[config.mk]
export PLATFORM = asap7
export DESIGN_NAME = pmem_arb
export DESIGN_NICKNAME = d
export VERILOG_FILES = /design/src/rtl/pmem_arb_pkg.sv /design/src/rtl/pmem_arb.sv
export SDC_FILE = /design/constraint.sdc
export NUM_CORES = 1
export LEC_CHECK = 0
export BUFFER_PORTS_ARGS = -buffer_cell BUFx2_ASAP7_75t_R
export CAP_MARGIN = 10
export CORE_MARGIN = 2.5
export CORE_UTILIZATION = 42
export CORNER = WC
export CTS_CLUSTER_DIAMETER = 30
export DETAILED_ROUTE_END_ITERATION = 8
export PLACE_DENSITY = 0.85
export SLEW_MARGIN = 40
export SYNTH_ARGS = -nofsm -noshare
export SYNTH_HDL_FRONTEND = slang
export SYNTH_SLANG_ARGS = --single-unit
[constraint.sdc]
# times in ps, capacitances in fF
create_clock -name clk -period 316 [get_ports clk]
set_input_delay 0 -clock clk [delete_from_list [all_inputs] [get_ports clk]]
set_output_delay 0 -clock clk [all_outputs]
set_load 1 [all_outputs]
[src/rtl/pmem_arb_pkg.sv]
// pmem_arb shared types: arbiter state, read-data owner tag,
// default memory geometry and starve counter width.
package pmem_arb_pkg;

  localparam int PMEM_DEPTH = 32768;
  localparam int PMEM_AW    = 15;
  localparam int STARVE_W   = 4;

  typedef enum logic {
    RUN  = 1'b0,
    LOCK = 1'b1
  } arb_state_e;

  typedef enum logic [1:0] {
    OWN_NONE  = 2'd0,
    OWN_FETCH = 2'd1,
    OWN_LD    = 2'd2
  } owner_e;

endpackage

[src/rtl/pmem_arb.sv]
// pmem_arb: single-port program memory arbiter, fetch vs loader.
// Fetch has priority; a starve counter forces a loader grant, and
// the loader can lock the port. _c0 ports: requests/grants and the
// memory command; _c1 ports: read data/valid/err one cycle later.
// Clock clk, synchronous active-low rst_n.
// Optional macro PMEM_ARB_STATS_EN adds output conflict_cnt[15:0].
module pmem_arb
  import pmem_arb_pkg::*;
#(
  parameter int DEPTH      = PMEM_DEPTH,
  parameter int AW         = PMEM_AW,
  parameter int STARVE_MAX = 4
) (
  input  logic          clk,
  input  logic          rst_n,
  input  logic          fetch_req_c0,
  input  logic [31:0]   fetch_addr_c0,
  output logic          fetch_gnt_c0,
  output logic          fetch_vld_c1,
  output logic [31:0]   fetch_instr_c1,
  input  logic          ld_req_c0,
  input  logic          ld_we_c0,
  input  logic          ld_lock_c0,
  input  logic [31:0]   ld_addr_c0,
  input  logic [31:0]   ld_wdata_c0,
  output logic          ld_gnt_c0,
  output logic          ld_vld_c1,
  output logic [31:0]   ld_rdata_c1,
  output logic          ld_err_c1,
  output logic          locked,
  output logic          mem_en_c0,
  output logic          mem_we_c0,
  output logic [AW-1:0] mem_addr_c0,
  output logic [31:0]   mem_wdata_c0,
  input  logic [31:0]   mem_rdata_c1
`ifdef PMEM_ARB_STATS_EN
  ,
  output logic [15:0]   conflict_cnt
`endif
);

  localparam logic [STARVE_W-1:0] STARVE_LIM =
    STARVE_W'(STARVE_MAX);
  localparam logic [32:0] LD_LIMIT = 33'(DEPTH) << 2;

  arb_state_e          state_q, state_d;
  logic [STARVE_W-1:0] starve_q, starve_d;
  owner_e              owner_q, owner_d;
  logic                err_q, err_d;
  logic [31:0]         instr_q, instr_d;
  logic [31:0]         rdata_q, rdata_d;

  logic ld_in_range;
  logic conflict;

  // fetch high bits are dropped on purpose: fetch wraps
  logic unused_bits;
  assign unused_bits = ^{fetch_addr_c0[31:AW+2],
                         fetch_addr_c0[1:0]};

  assign ld_in_range = {1'b0, ld_addr_c0} < LD_LIMIT;

  always_comb begin
    fetch_gnt_c0 = 1'b0;
    ld_gnt_c0    = 1'b0;
    conflict     = 1'b0;
    state_d      = state_q;
    starve_d     = starve_q;
    if (rst_n) begin
      unique case (state_q)
        RUN: begin
          if (fetch_req_c0 && ld_req_c0) begin
            conflict = 1'b1;
            if (starve_q == STARVE_LIM) ld_gnt_c0 = 1'b1;
            else fetch_gnt_c0 = 1'b1;
          end else if (fetch_req_c0) begin
            fetch_gnt_c0 = 1'b1;
          end else if (ld_req_c0) begin
            ld_gnt_c0 = 1'b1;
          end
          if (ld_gnt_c0 && ld_lock_c0) state_d = LOCK;
        end
        LOCK: begin
          // loader cannot lose arbitration here, even on
          // the cycle that releases the lock
          ld_gnt_c0 = ld_req_c0;
          if (!ld_lock_c0) state_d = RUN;
        end
        default: state_d = RUN;
      endcase
      if (!ld_req_c0 || ld_gnt_c0) starve_d = '0;
      else if (conflict) starve_d = starve_q + 1'b1;
    end
  end

  always_comb begin
    mem_en_c0    = fetch_gnt_c0 | (ld_gnt_c0 & ld_in_range);
    mem_we_c0    = ld_gnt_c0 & ld_we_c0 & ld_in_range;
    mem_addr_c0  = '0;
    mem_wdata_c0 = '0;
    unique case (1'b1)
      fetch_gnt_c0: mem_addr_c0 = fetch_addr_c0[AW+1:2];
      ld_gnt_c0:    mem_addr_c0 = ld_addr_c0[AW+1:2];
      default:      mem_addr_c0 = '0;
    endcase
    if (mem_we_c0) mem_wdata_c0 = ld_wdata_c0;
  end

  // owner tag steers next-cycle read data; writes and
  // out-of-range loader accesses own nothing
  always_comb begin
    owner_d = OWN_NONE;
    err_d   = ld_gnt_c0 & ~ld_in_range;
    unique case (1'b1)
      fetch_gnt_c0: owner_d = OWN_FETCH;
      ld_gnt_c0: begin
        if (ld_in_range && !ld_we_c0) owner_d = OWN_LD;
      end
      default: owner_d = OWN_NONE;
    endcase
  end

  always_comb begin
    instr_d = instr_q;
    rdata_d = rdata_q;
    if (owner_q == OWN_FETCH) instr_d = mem_rdata_c1;
    if (owner_q == OWN_LD)    rdata_d = mem_rdata_c1;
  end

  assign fetch_vld_c1   = (owner_q == OWN_FETCH);
  assign ld_vld_c1      = (owner_q == OWN_LD);
  assign fetch_instr_c1 = instr_d;
  assign ld_rdata_c1    = rdata_d;
  assign ld_err_c1      = err_q;
  assign locked         = (state_q == LOCK);

  always_ff @(posedge clk) begin
    if (!rst_n) begin
      state_q  <= RUN;
      starve_q <= '0;
      owner_q  <= OWN_NONE;
      err_q    <= 1'b0;
      instr_q  <= '0;
      rdata_q  <= '0;
    end else begin
      state_q  <= state_d;
      starve_q <= starve_d;
      owner_q  <= owner_d;
      err_q    <= err_d;
      instr_q  <= instr_d;
      rdata_q  <= rdata_d;
    end
  end

`ifdef PMEM_ARB_STATS_EN
  logic [15:0] conflict_q, conflict_d;

  always_comb begin
    conflict_d = conflict_q;
    if (conflict && conflict_q != 16'hFFFF)
      conflict_d = conflict_q + 16'd1;
  end

  always_ff @(posedge clk) begin
    if (!rst_n) conflict_q <= '0;
    else        conflict_q <= conflict_d;
  end

  assign conflict_cnt = conflict_q;
`endif

endmodule

[After elaboration in Yosys (flattened, before gate mapping)]
Index checks and enable logic that the tools add are counted.
Word-level totals
  latch bits: 0
  register bits: 72
  bits in writable memories: 0
  memories: 0
  memory bits (read-only): 0
Cells by class
  order comparisons: 1
  equality and inequality tests: 3
  reductions and logical operators: 7
  bitwise logic cells: 8
  multipliers: 0
  mux-type cells: 26
  $add $sub $neg: 1
  divide/modulo/power cells: 0
  shift operators: 0
Operators with widths (number)
  32-bit 2-to-1 mux: 3
  32-bit by 18-bit less-than comparator with 1-bit output, second input constant: 1
  15-bit case mux with 2 select lines: 1
  1-bit 2-to-1 mux: 18
  4-bit by 1-bit adder with 4-bit output, second input constant: 1
  1-bit bitwise AND: 4
  4-bit by 3-bit equality test with 1-bit output, second input constant: 1
  1-bit case mux with 2 select lines: 2
  2-bit case mux with 2 select lines: 1
  1-bit logical AND: 3
  1-bit NOT: 3
  2-bit by 1-bit equality test with 1-bit output, second input constant: 1
  2-bit equality test, second input constant: 1
  1-bit logical NOT: 2
  2-bit 2-to-1 mux: 1
  2-bit OR reduction: 1
  1-bit logical OR: 1
  1-bit OR: 1

[Logic depth before layout (Yosys ltp)]
Gate-level depths: netlist of run 1.
  word-level depth: 11
  depth in mapped cells: 7

[Worst setup path before layout of run 1]
Ideal clock, no wire load.
  path kind: register -> register
  start: register state_q (netlist: locked)
  end: register owner_q[1]
  setup time: 28.0 ps
  cell stages (with the launch flop): 6
  slack: -40.8 ps
  arrival time: 328.8 ps
  required time: 288.0 ps
  cell sequence: DFFHQNx1 NAND2x1 AO31x2 AND4x2 BUFx6f AND2x2
Between the ends
  cells in the longest elaborated chain, start to end: 5
Ends and longest elaborated chain
  from (decl): line pmem_arb.sv:46  | arb_state_e state_q, state_d;
  from (signal assigned): line pmem_arb.sv:146  | state_q <= state_d;
  1-bit NOT
  1-bit case mux with 2 select lines: line pmem_arb.sv:70  | unique case (state_q)
  1-bit 2-to-1 mux (2 in series): line pmem_arb.sv:69  | if (rst_n) begin
  2-bit case mux with 2 select lines *: line pmem_arb.sv:114  | unique case (1'b1)
  to (signal assigned): line pmem_arb.sv:148  | owner_q <= owner_d;
  to (decl): line pmem_arb.sv:48  | owner_e owner_q, owner_d;
Every way passes the cells marked *; elsewhere a longest branch is shown, timed or not. The select of a mux whose other input is x is not followed.
A chain may end at the register's enable or synchronous reset.

[Final worst setup path of run 1]
  start: register state_q (netlist: locked)
  end: output port mem_wdata_c0[22]
Between the ends
  cells in the longest elaborated chain, start to end: 7
Ends and longest elaborated chain
  1-bit NOT
  1-bit case mux with 2 select lines *: line pmem_arb.sv:70
  1-bit 2-to-1 mux * (2 in series): line pmem_arb.sv:69
  1-bit bitwise AND * (2 in series): line pmem_arb.sv:98  | mem_we_c0 = ld_gnt_c0 & ld_we_c0 & ld_in_range;
  32-bit 2-to-1 mux *: line pmem_arb.sv:106  | if (mem_we_c0) mem_wdata_c0 = ld_wdata_c0;
  to (decl): line pmem_arb.sv:34  | output logic [31:0] mem_wdata_c0,
Marks and branches as above.

==> impl_metrics.csv, run 1 <==
group,metric,value,unit
status,status,"finished, violations left",
status,violations,"negative setup slack",
floorplan,rows,42,
placement,dp_hpwl,1610,µm
hold_path,hold_class,"in -> reg",
timing,max_freq,2330,MHz
timing,setup_viol,163,
critical_path,r2r_slack,-39,ps
yosys,yosys-top-cells-area,"DFFHQNx1, OA21x2, AND3x1",
placement,place_area,75.7,µm²
timing,fin_tns_setup,-11600,ps
drt,m2_length,683,µm
critical_path,timing.rr.end,"instr_q[13]",
cells_and_area,seqCellArea,21.0,µm²
yosys,netlist.area_leader.share,0.362,
clock_tree,cts_made_buffers,9,
timing,worst_clock_skew,5.89,ps
cells_and_area,post-route-util,0.772,
cells_and_area,nFillCells,500,
drt,wl_m3,1190,µm
global_route,grt-ovfl-total,0,
cells_and_area,finish.net_count,1004,
run,cap_violations,0,
drt,drc,0,
critical_path,path_max_fanout,33,
global_route,grt_usage,0.0980,
yosys,netlist_area,58.0,µm²
clock_tree,htreeDepth,3,
critical_path,cp-endpoint,"mem_wdata_c0[22]",
yosys,ys.warnings.count,1,
yosys,ys_seq_area_frac,0.362,
cells_and_area,diodes,0,
yosys,syn_area_per_cell,0.123,µm²
timing,finalCriticalPeriod,428,ps
drt,viasPerCell,6.60,
timing,worst_slew_pin_slew,173,ps
drt,routed-wl-m4,409,µm
floorplan,design.core.area,132,µm²
drt,vias,6328,
drt,avgRoutedWirePerCell,2.61,µm
yosys,synth_flop_cell,"DFFHQNx1",
drt,firstDrtPassIters,4,
floorplan,start_util,0.439,
critical_path,critPathCaptureType,"primary output",
floorplan,ios,253,
yosys,async_flop_share,0,
global_route,grt_pass1_vias,6095,
placement,globalplace.congestion,0.616,
critical_path,worstSetupStartpointType,"flip-flop",
critical_path,r2r_cells,8,
cells_and_area,final_cell_area,102,µm²
timing,rsz0062_at_grt,"true",
yosys,synth_common_cells,"AND3x1, DFFHQNx1, NOR2x1, OR2x2, OA21x2",
power,irDropWorstVdd,2.09,mV
drt,drtIter0Drc,157,
critical_path,path_class,"reg -> out",
clock_tree,clockRootBuffer,"BUFx4",
clock_tree,clk_path_buf_depth,2,
cells_and_area,post_layout_nonfiller_instances,959,
timing,slew-limit-headroom,0.459,
hold_path,min_path_cells,4,
placement,io_buffers,233,
drt,routed_wl,2510,µm
yosys,ys_ff_latch,72,
power,power_density,4670,nW/µm²
global_route,grt_start_max_net_pins,65,
timing,hold_violations,0,
cells_and_area,area_growth,75.9,%
yosys,synth_nets,607,
placement,dp_cells,765,
timing,whs,5.53,ps
drt,postRouteAntennaNets,0,
power,leakagePower,2010,nW
timing,slew_viol_final,0,
clock_tree,clk_latency,90,ps
yosys,synth_cell_types,24,
yosys,synthCells,473,
cells_and_area,layout-drive-gt1-share,0.799,
yosys,synth.most_common_cell,"AND3x1",
timing,period_share,1.36,
critical_path,required,316,ps
critical_path,startpoint,"locked",
cells_and_area,multi_input_area,36.7,µm²
critical_path,cp.arrival,428,ps
clock_tree,clk_pin_slew_worst_paths,33,ps
critical_path,crit_path_cell_trace,"NAND2x1 -> AO31x2 -> AND4x2 -> BUFx12f -> AND3x2 -> BUFx3",
global_route,grt_pass1_wl,3450,µm
clock_tree,cts.sinks,72,
floorplan,fp.dieW,16.8,µm
critical_path,reg2reg_from,"owner_q[1]",
timing,fin_ws,-112,ps
floorplan,die_h,16.8,µm
critical_path,crit_path_max_incr_delay,91,ps
critical_path,crit_slowest_cell,"DFFHQNx1",
clock_tree,cts_tree,"done",
yosys,yosysTopAreaCell,"DFFHQNx1",
floorplan,die_area,281,µm²
## per-stage QoR
step | setup WS (ps) | power (W)
detailed placement | -25.2 | 0.000308
global route | -127 | 0.000488
finish | -112 | 0.000477
CTS | -106 | 0.000465
global placement | -21.8 | 0.000307
floorplan | -32.3 | 0.000275
## final cells by class
cell class,count,area share
Clock inverter,1,0.000714
Tap cell,84,0.0240
Timing Repair Buffer,438,0.393
Clock buffer,15,0.0137
Sequential cell,72,0.206
Inverter,7,0.00343
Multi-Input combinational cell,342,0.359
## kinds of logic after synthesis
group	share of synthesized area
AND/OR/NAND/NOR	0.401
AO/OA/AOI/OAI	0.153
flip-flops	0.362
buffers and inverters	0.0847
## how the worst min path moves through the flow
stage                         start         end  slack, ps
CTS                 mem_rdata_c1[6]  rdata_q[6]        0.3
finish              mem_rdata_c1[7]  rdata_q[7]          6
detailed placement       ld_lock_c0      locked         32
floorplan                ld_lock_c0      locked          4
global route        mem_rdata_c1[7]  rdata_q[7]          1
global placement         ld_lock_c0      locked         32
## power breakdown
part           switching (W)  leakage, nW  internal [W]  total [W]
Combinational      0.0000482         1800     0.0000748   0.000125
Clock              0.0000724         22.5     0.0000575   0.000130
Sequential        0.00000383          186      0.000218   0.000222
Total               0.000124         2010      0.000350   0.000477
## layer usage
layer  track usage  vias to the layer above  part of all wire
M5          0.0544                        2             0.088
M2           0.154                     3201              0.27
M1               -                     2395                 -
M7               0                        -                 0
M6               0                        0                 0
M4          0.0775                      156              0.16
M3           0.198                      574              0.48
## timing repair
action,CTS,global route
cloned,9,0
hold buffers,73,3
gates resized for setup,269,93
setup endpoints to repair,121,161
endpoints found under the hold margin,68,3
pin swaps,76,50
setup buffers,56,54
## registers in the layout (all words and copies together) (netlist names)
| register | cells |
|---|---|
| ld_err_c1 | 1 |
| owner_q | 2 |
| instr_q | 32 |
| rdata_q | 32 |
| locked | 1 |
| starve_q | 4 |
## critical path, delay by kind of cell, from the launching register on
kind / cells / cell delay, ps
compound gates: 1 / 41
buf+inv: 2 / 67
flops: 1 / 91
simple gates: 3 / 132
## cells in the final DEF (no fill, tap or decap), types with 10 or more instances in the layout
master	Yosys	final
AND3x1	73	70
AND3x2	27	28
AO32x1	15	15
BUFx12f	1	18
BUFx2	36	214
BUFx3	13	181
BUFx4	0	10
BUFx6f	4	28
DFFHQNx1	72	70
NOR2x2	0	64
OA21x2	64	64
OR2x2	66	66
No activity file was read; power rests on OpenSTA's default activity.
==> inputs of run 2 (changes only) <==
--- a/config.mk
+++ b/config.mk
@@ -17,3 +17,4 @@
 export SYNTH_ARGS = -nofsm -noshare
 export SYNTH_HDL_FRONTEND = slang
 export SYNTH_SLANG_ARGS = --single-unit
+export TNS_END_PERCENT = 20
==> impl_metrics.csv, run 2 (synthesized netlist as in run 1, its figures left out) <==
group,metric,value,unit
timing,period_share,1.35,
placement,globalplace.congestion,0.568,
drt,routed_wl,2090,µm
drt,m2_length,586,µm
placement,io_buffers,233,
power,p_seq_frac,0.466,
floorplan,die_h,16.8,µm
cells_and_area,area_growth,46.6,%
drt,viasPerCell,6.71,
clock_tree,clk_latency,91,ps
cells_and_area,post-route-util,0.644,
hold_path,hold_class,"in -> reg",
drt,firstDrtPassIters,3,
drt,avgRoutedWirePerCell,2.45,µm
power,p_clk_frac,0.332,
power,power_switching,0.000119,W
timing,hold_violations,0,
power,leakagePower,1400,nW
critical_path,critPathCaptureType,"primary output",
floorplan,die_area,281,µm²
global_route,grt_pass1_vias,5502,
timing,worst_slew_pin_slew,176,ps
cells_and_area,layout.cells.most_common,"BUFx2",
floorplan,rows,42,
drt,wl_m3,894,µm
timing,finalCriticalPeriod,427,ps
status,status,"finished, violations left",
cells_and_area,layout-drive-gt1-share,0.687,
timing,max_freq,2340,MHz
cells_and_area,layout_common_cells,"BUFx2, AND3x1, DFFHQNx1",
clock_tree,cts_made_buffers,9,
drt,routed-wl-m4,422,µm
floorplan,design.core.area,132,µm²
run,cap_violations,0,
clock_tree,cts.sinks,72,
critical_path,path_max_fanout,35,
timing,fin_tns_setup,-10691,ps
cells_and_area,final_cell_area,85.1,µm²
status,violations,"negative setup slack",
global_route,grt_start_max_net_pins,68,
cells_and_area,seqCellArea,21.0,µm²
power,p_total,0.000473,W
cells_and_area,nFillCells,624,
clock_tree,clk_path_buf_depth,2,
timing,slew-limit-headroom,0.449,
timing,whs,7.13,ps
floorplan,fp.dieW,16.8,µm
power,netSwitchingFraction,0.252,
floorplan,ios,253,
clock_tree,clk_pin_slew_worst_paths,35,ps
cells_and_area,diodes,0,
timing,fin_ws,-111,ps
critical_path,worstSetupStartpointType,"flip-flop",
drt,postRouteAntennaNets,0,
clock_tree,htreeDepth,3,
power,power_density,5550,nW/µm²
power,combPwrFrac,0.202,
placement,dp_hpwl,1600,µm
global_route,grt_usage,0.0860,
drt,drc,0,
placement,place_area,75.5,µm²
clock_tree,clockRootBuffer,"BUFx4",
clock_tree,cts_tree,"done",
power,p_int,0.000352,W
cells_and_area,largestRegisters,"instr_q (32), rdata_q (32), starve_q (4)",
drt,drtIter0Drc,165,
drt,vias,5738,
power,irDropWorstVdd,2.59,mV
global_route,grt-ovfl-total,0,
floorplan,start_util,0.439,
critical_path,required,316,ps
cells_and_area,finish.net_count,900,
critical_path,path_class,"reg -> out",
timing,rsz0062_at_grt,"true",
timing,worst_clock_skew,5.39,ps
critical_path,cp.arrival,427,ps
global_route,grt_pass1_wl,3020,µm
timing,setup_viol,117,
cells_and_area,multi_input_area,32.8,µm²
timing,slew_viol_final,0,
run 2: what timing repair did:
item                       in CTS  in global routing
hold endpoints to repair       68                  0
cloned                          1                  1
setup buffers                   2                  2
hold buffers                   71                  0
pin swaps                      22                  6
gates resized for setup        47                 15
setup endpoints to repair     130                152
run 2: power by group through the flow:
stage          clock network, W  registers [W]   logic, W
2_1_floorplan                 0       0.000229  0.0000461
3_3_place_gp                  0       0.000229  0.0000792
3_5_place_dp                  0       0.000229  0.0000799
4_1_cts                0.000159       0.000220  0.0000938
5_1_grt                0.000166       0.000220  0.0000999
6_report               0.000157       0.000220  0.0000956
run 2: area by class of cell:
class,count,share of cell area
clock inverter,3,0.00291
clock buffer,13,0.0195
tap,84,0.0288
sequential,72,0.247
multi-input combinational,342,0.386
inverter,7,0.00394
timing repair buffer,334,0.312
run 2: metal layers:
layer,up-vias,global-route usage,part of all wire
M4,151,0.0851,0.20
M7,-,0,0
M6,0,0,0
M2,2899,0.140,0.28
M3,499,0.157,0.43
M5,2,0.0466,0.090
M1,2187,-,-
run 2: path summary, 6_finish.rpt:
| check | start | to | slack (ps) | cells after the start |
|---|---|---|---|---|
| max | starve_q[1] | mem_wdata_c0[20] | -111 | 6 |
| min | ld_addr_c0[20] | ld_err_c1 | 7 | 5 |
| max reg2reg | locked | starve_q[3] | 0.9 | 5 |
| min reg2reg | instr_q[7] | instr_q[7] | 109 | 2 |
run 2: stage by stage:
stage / setup WS (ps) / cells
after floorplan: -32.8 / 473
after global placement: -31.6 / 762
after detailed placement: -43.0 / 762
after CTS: -108 / 852
after global routing: -124 / 855
final: -111 / 855
run 2: critical path, stage by stage (launching register included):
cell	delay, ps
DFFHQNx1	88
AND2x4	37
AO31x2	33
AND4x2	56
BUFx12f	38
AND3x2	47
BUFx3	28
